**src/rtl/pwm_capture.sv**
```systemverilog
// PWM receiver: measures high time and period of pwm_in in tick units and
// publishes a new measurement on every rising edge of the line.
//
//   state | meaning
//   IDLE  | no measurement running; waiting for a rising edge
//   HIGH  | inside the high phase of a period being measured
//   LOW   | inside the low phase; the next rise closes the period
module pwm_capture #(
  parameter int BITS = 8
) (
  input  logic            clk,
  input  logic            reset,
  input  logic            enable,
  input  logic            tick,
  input  logic            pwm_in,
  output logic [BITS-1:0] high_count,
  output logic [BITS-1:0] period_count,
  output logic            valid,
  output logic            ovf,
  output logic            busy
);

  typedef enum logic [1:0] {
    IDLE = 2'd0,
    HIGH = 2'd1,
    LOW  = 2'd2
  } state_t;

  localparam logic [BITS-1:0] CNT_ONE = BITS'(1);

  state_t          state_q, state_d;
  logic            sync1_q, sync1_d;
  logic            pwm_s_q, pwm_s_d;
  logic            prev_q, prev_d;
  logic [BITS-1:0] hcnt_q, hcnt_d;
  logic [BITS-1:0] pcnt_q, pcnt_d;
  logic [BITS-1:0] high_count_q, high_count_d;
  logic [BITS-1:0] period_count_q, period_count_d;
  logic            valid_q, valid_d;
  logic            ovf_q, ovf_d;
  logic            busy_q, busy_d;

  logic            s;
  logic            rise;
  logic            pcnt_full;

  assign s         = pwm_s_q;
  assign rise      = s & ~prev_q;
  assign pcnt_full = &pcnt_q;

  always_comb begin
    state_d        = state_q;
    sync1_d        = pwm_in;
    pwm_s_d        = sync1_q;
    prev_d         = prev_q;
    hcnt_d         = hcnt_q;
    pcnt_d         = pcnt_q;
    high_count_d   = high_count_q;
    period_count_d = period_count_q;
    valid_d        = 1'b0;
    ovf_d          = 1'b0;

    // Edge history follows the line even while disabled, so re-enabling
    // on a high line does not look like a fresh rise.
    if (tick) begin
      prev_d = s;
    end

    if (!enable) begin
      state_d = IDLE;
      hcnt_d  = '0;
      pcnt_d  = '0;
    end else if (tick) begin
      unique case (state_q)
        IDLE: begin
          if (rise) begin
            hcnt_d  = CNT_ONE;
            pcnt_d  = CNT_ONE;
            state_d = HIGH;
          end
        end
        HIGH: begin
          if (pcnt_full) begin
            ovf_d   = 1'b1;
            hcnt_d  = '0;
            pcnt_d  = '0;
            state_d = IDLE;
          end else if (s) begin
            hcnt_d = hcnt_q + CNT_ONE;
            pcnt_d = pcnt_q + CNT_ONE;
          end else begin
            pcnt_d  = pcnt_q + CNT_ONE;
            state_d = LOW;
          end
        end
        LOW: begin
          if (rise) begin
            high_count_d   = hcnt_q;
            period_count_d = pcnt_q;
            valid_d        = 1'b1;
            hcnt_d         = CNT_ONE;
            pcnt_d         = CNT_ONE;
            state_d        = HIGH;
          end else if (pcnt_full) begin
            ovf_d   = 1'b1;
            hcnt_d  = '0;
            pcnt_d  = '0;
            state_d = IDLE;
          end else begin
            pcnt_d = pcnt_q + CNT_ONE;
          end
        end
        default: begin
          state_d = IDLE;
        end
      endcase
    end

    busy_d = (state_d != IDLE);
  end

  always_ff @(posedge clk or negedge reset) begin
    if (!reset) begin
      state_q        <= IDLE;
      sync1_q        <= 1'b0;
      pwm_s_q        <= 1'b0;
      prev_q         <= 1'b0;
      hcnt_q         <= '0;
      pcnt_q         <= '0;
      high_count_q   <= '0;
      period_count_q <= '0;
      valid_q        <= 1'b0;
      ovf_q          <= 1'b0;
      busy_q         <= 1'b0;
    end else begin
      state_q        <= state_d;
      sync1_q        <= sync1_d;
      pwm_s_q        <= pwm_s_d;
      prev_q         <= prev_d;
      hcnt_q         <= hcnt_d;
      pcnt_q         <= pcnt_d;
      high_count_q   <= high_count_d;
      period_count_q <= period_count_d;
      valid_q        <= valid_d;
      ovf_q          <= ovf_d;
      busy_q         <= busy_d;
    end
  end

  assign high_count   = high_count_q;
  assign period_count = period_count_q;
  assign valid        = valid_q;
  assign ovf          = ovf_q;
  assign busy         = busy_q;

endmodule

```
**config.mk**
```make
export PLATFORM = asap7
export DESIGN_NAME = pwm_capture
export DESIGN_NICKNAME = d
export VERILOG_FILES = /design/src/rtl/pwm_capture.sv
export SDC_FILE = /design/constraint.sdc
export NUM_CORES = 1
export LEC_CHECK = 0
export BUFFER_PORTS_ARGS = -buffer_cell BUFx2_ASAP7_75t_R
export CORE_MARGIN = 2
export CORE_UTILIZATION = 45
export CORNER = WC
export CTS_CLUSTER_SIZE = 24
export DETAILED_ROUTE_END_ITERATION = 6
export GPL_TIMING_DRIVEN = 0
export MAX_ROUTING_LAYER = M5
export PLACE_DENSITY = 0.62
export REMOVE_ABC_BUFFERS = 1
export SLEW_MARGIN = 20
export SYNTH_ARGS = -nofsm -noshare
export SYNTH_HDL_FRONTEND = slang
export SYNTH_SLANG_ARGS = --single-unit
export TNS_END_PERCENT = 100
```
**constraint.sdc**
```tcl
# times in ps, capacitances in fF
create_clock -name clk -period 490 [get_ports clk]
set_input_delay 73.5 -clock clk [delete_from_list [all_inputs] [get_ports clk]]
set_output_delay 73.5 -clock clk [all_outputs]
set_load 0.5 [all_outputs]
```
==> summary.md <==
The run finished with clean final reports. The arrival time of the worst setup path was 546 ps; the routed wire length per instance was 1.47 um. The count of cell types in the netlist was 25; the static leakage was 347 nW.

Count of state elements after synthesis: 40. The run gives 28 as the maximum number of pins on one net before global-route repair. The cell count after synthesis came out at 211. Fraction of the cycle the final worst path needs: 95.6%. Timing would allow up to 2.14 GHz. The antenna diode count is 0. Dividing the synthesized area by the synthesized cell count gives 0.143 um2.

The summed negative setup slack over all endpoints was 0 ps. The critical path goes through OR5x1 > OR2x2 > OA211x2 > OR4x1 > AND2x2. TritonCTS built the clock tree.

The tools report the cell at the root of the clock tree as BUFx2_ASAP7_75t_R. For this run, the number of standard cells in the final layout without fillers is 335. On the worst path, the slowest cell contributes a delay of 133 ps. The clock tree buffer depth is 2, and the total length of routed wires is 491 um. Global routing consumed, over all layers together, 5.49% of the routing resources. Path class of the lowest-slack min-delay path: primary input to flop.

The minimum clock period was 468 ps. The run gives 0.00105 V as the maximum ir drop on the vdd rail. Row generation in the floorplan step produced 29 rows. From synthesis to final layout, the design area changed by 18.4%.

Setup repair after global routing left no endpoint under its margin. The H-tree was split into 2 levels. The number of buffers created by CTS is 5, and the routability congestion estimate from global placement is 0.549.

The post-synthesis sequential area ratio is 50.2%, and the via count of the first global-routing pass is 1820. Once the floorplan was initialized, standard cells occupied 47.6% of the core. The count of nets after finishing was 281.

The worst setup path is captured at a flop. The die is 12.2 um tall. The worst pin sits at a relative slew slack of 46.3%.

The first global-routing pass estimated 833 um of wire. The worst setup path is launched from a flop. The count of maximum capacitance violations is 0, and the M4 layer wire length in the routed design is 37 um. The vias after detailed routing is 1970.

The width of the die was 12.2 um. For the worst-skew pair, the clock arrives at the later sink with an insertion delay of 79 ps. After floorplanning, the core was sized to cover 63.4 um2. The per-cell via count in the routed design came out at 5.88. The run gives 0 as the count of endpoints failing setup in the final report. Among all stages on the critical path, the largest delay is contributed by DFFASRHQNx1_ASAP7_75t_R. The power density relative to cell area was 3760 nW/um2. In this run the tool buffered the top-level ports with 23 buffer cells.

Residual antenna-violating net count after detailed routing: 0. The total I/O pin count came out at 24. For the worst setup path, the data required time is 567 ps. The cell area that synthesis handed to floorplanning was 30.2 um2. The number of remaining DRC errors was 0; the fraction of layout instances using a drive strength above 1 was 32.1%. Number of slew-limit violations in the final report: 0.

After clock tree synthesis, the clock-pin slew on the worst setup and hold paths is 53 ps. For this block, wires on M2 add up to 213 um. The number of hold violations in the final report was 0.

Wire segments on M3 add up to 224 um in the final route. The number of placed instances, taps included is 325. The clock arrives with 7.58 ps of skew. The critical path in this run is classified as flop to flop. The maximum net fanout on the critical path came out at 10. The aggregate global routing overflow is 0, and the actual slew at the worst max-slew pin is 172 ps. Before antenna repair, the detailed router went through 3 iterations.

The floorplan step defined a die boundary enclosing 149 um2. The logs give 40 for the number of sinks driven by the clock tree and 372 um for the detailed placer's ending HPWL. The number of warnings issued by yosys is 1, and the number of DRC markers after the initial detailed-route iteration is 56.
==> per-stage QoR <==
step | hold slack (ps) | cell area, um2 | utilization (%) | setup WS (ps) | power [mW]
after floorplan | 45.3 | 31.1 | - | 52.6 | 0.0837
final | 11.8 | 35.8 | 56.4 | 21.8 | 0.134
after CTS | 8.23 | 35.8 | 56.4 | 21.1 | 0.136
after detailed placement | 69.0 | 34.8 | 54.9 | 16.3 | 0.0929
after global routing | 1.23 | 35.8 | 56.4 | 3.40 | 0.141
after global placement | 68.2 | 34.5 | 54.3 | 21.4 | 0.0920
==> worst max-delay path: cells and delay by family, from the launching register on <==
| family | cells | cell delay (ps) |
|---|---|---|
| flops | 1 | 133 |
| compound gates | 1 | 78 |
| simple gates | 4 | 255 |
==> area by class of cell <==
type	instances	area, um2
clock buffers	7	0.714
clock inverters	1	0.0729
fillers	361	27.7
inverters	34	1.50
multi-input cells	128	12.7
flip-flops and latches	40	15.2
well taps	58	1.69
tie cells	40	1.75
repair buffers	27	2.17
==> metal layers <==
| layer | share of wire [%] | global-route usage, % | vias to the layer above |
|---|---|---|---|
| M7 | 0 | - | - |
| M6 | 0 | - | 0 |
| M5 | 3.3 | 1.34 | 0 |
| M4 | 7.5 | 1.62 | 17 |
| M3 | 46 | 7.87 | 70 |
| M2 | 43 | 9.80 | 1095 |
| M1 | - | - | 788 |
==> state kept, by name, summed over array words and instances (netlist names) <==
register and flops:
valid 1, pcnt_q 8, busy 1, prev_q 1
period_count 8, pwm_s_q 1, high_count 8, ovf 1
pwm_s_d 1, hcnt_q 8, state_q 2
==> cells in the mapped netlist <==
| master | number | area [um2] |
|---|---|---|
| DFFASRHQNx1_ASAP7_75t_R | 40 | 15.2 |
| INVx1_ASAP7_75t_R | 33 | 1.44 |
| OA21x2_ASAP7_75t_R | 24 | 2.45 |
| AND3x1_ASAP7_75t_R | 13 | 1.14 |
| NAND2x1_ASAP7_75t_R | 13 | 1.14 |
| OAI21x1_ASAP7_75t_R | 12 | 1.40 |
| OR2x2_ASAP7_75t_R | 12 | 1.05 |
| OR3x1_ASAP7_75t_R | 9 | 0.787 |
| AND2x2_ASAP7_75t_R | 8 | 0.700 |
| AO21x1_ASAP7_75t_R | 7 | 0.612 |
| OR4x1_ASAP7_75t_R | 7 | 0.714 |
| BUFx2_ASAP7_75t_R | 5 | 0.365 |
| NOR2x1_ASAP7_75t_R | 5 | 0.437 |
| AOI21x1_ASAP7_75t_R | 4 | 0.467 |
| OA211x2_ASAP7_75t_R | 4 | 0.467 |
| AO32x1_ASAP7_75t_R | 3 | 0.350 |
| BUFx6f_ASAP7_75t_R | 3 | 0.437 |
| OR5x1_ASAP7_75t_R | 2 | 0.233 |
| AND2x4_ASAP7_75t_R | 1 | 0.146 |
| INVx2_ASAP7_75t_R | 1 | 0.0583 |
| OA31x2_ASAP7_75t_R | 1 | 0.219 |
| OR2x4_ASAP7_75t_R | 1 | 0.117 |
| OR3x2_ASAP7_75t_R | 1 | 0.102 |
| TIEHIx1_ASAP7_75t_R | 1 | 0.0437 |
| XOR2x2_ASAP7_75t_R | 1 | 0.160 |
==> cell usage in the layout (no fill, tap or decap), drive strengths merged <==
| cell | instances |
|---|---|
| OR5 | 2 |
| AO32 | 3 |
| INV | 35 |
| OR2 | 13 |
| OAI21 | 12 |
| AND2 | 9 |
| OR3 | 10 |
| OA21 | 24 |
| DFFASRHQN | 40 |
| NOR2 | 5 |
| OA31 | 1 |
| TIEHI | 40 |
| OR4 | 7 |
| BUF | 34 |
| AO21 | 7 |
| XOR2 | 1 |
| AOI21 | 4 |
| OA211 | 4 |
| AND3 | 13 |
| NAND2 | 13 |
==> power by group <==
| part | switching, mW | internal, mW |
|---|---|---|
| Clock | 0.0236 | 0.0196 |
| Combinational | 0.0127 | 0.0138 |
| Sequential | 0.00549 | 0.0587 |
| Total | 0.0418 | 0.0921 |
==> repair_timing <==
item                      4_1_cts  5_1_grt
resized for setup               0        0
setup buffers                   0        0
hold endpoints to repair       16        0
hold buffers                    2        0
==> final timing paths <==
kind / slack, ps / start / cells past startpoint / end
max in group asynchronous: 332 / reset / 4 / high_count[0]
min: 12 / pwm_in / 2 / pwm_s_d
min in group asynchronous: 17 / reset / 2 / hcnt_q[5]
min reg2reg: 67 / pwm_s_d / 1 / pwm_s_q
max: 22 / pcnt_q[1] / 5 / hcnt_q[3]
max reg2reg: 22 / pcnt_q[1] / 5 / hcnt_q[3]
==> logic make-up (layout without fill, tap and decap cells) <==
group / count (synthesis) / in the layout / synth area share, %
AO/OA/AOI/OAI: 55 / 55 / 19.7
XOR/XNOR: 1 / 1 / 0.531
buffers and inverters: 42 / 69 / 7.63
flip-flops: 40 / 40 / 50.2
other: 1 / 40 / 0.145
AND/OR/NAND/NOR: 72 / 72 / 21.7
Power figures use the tool's default switching activity.
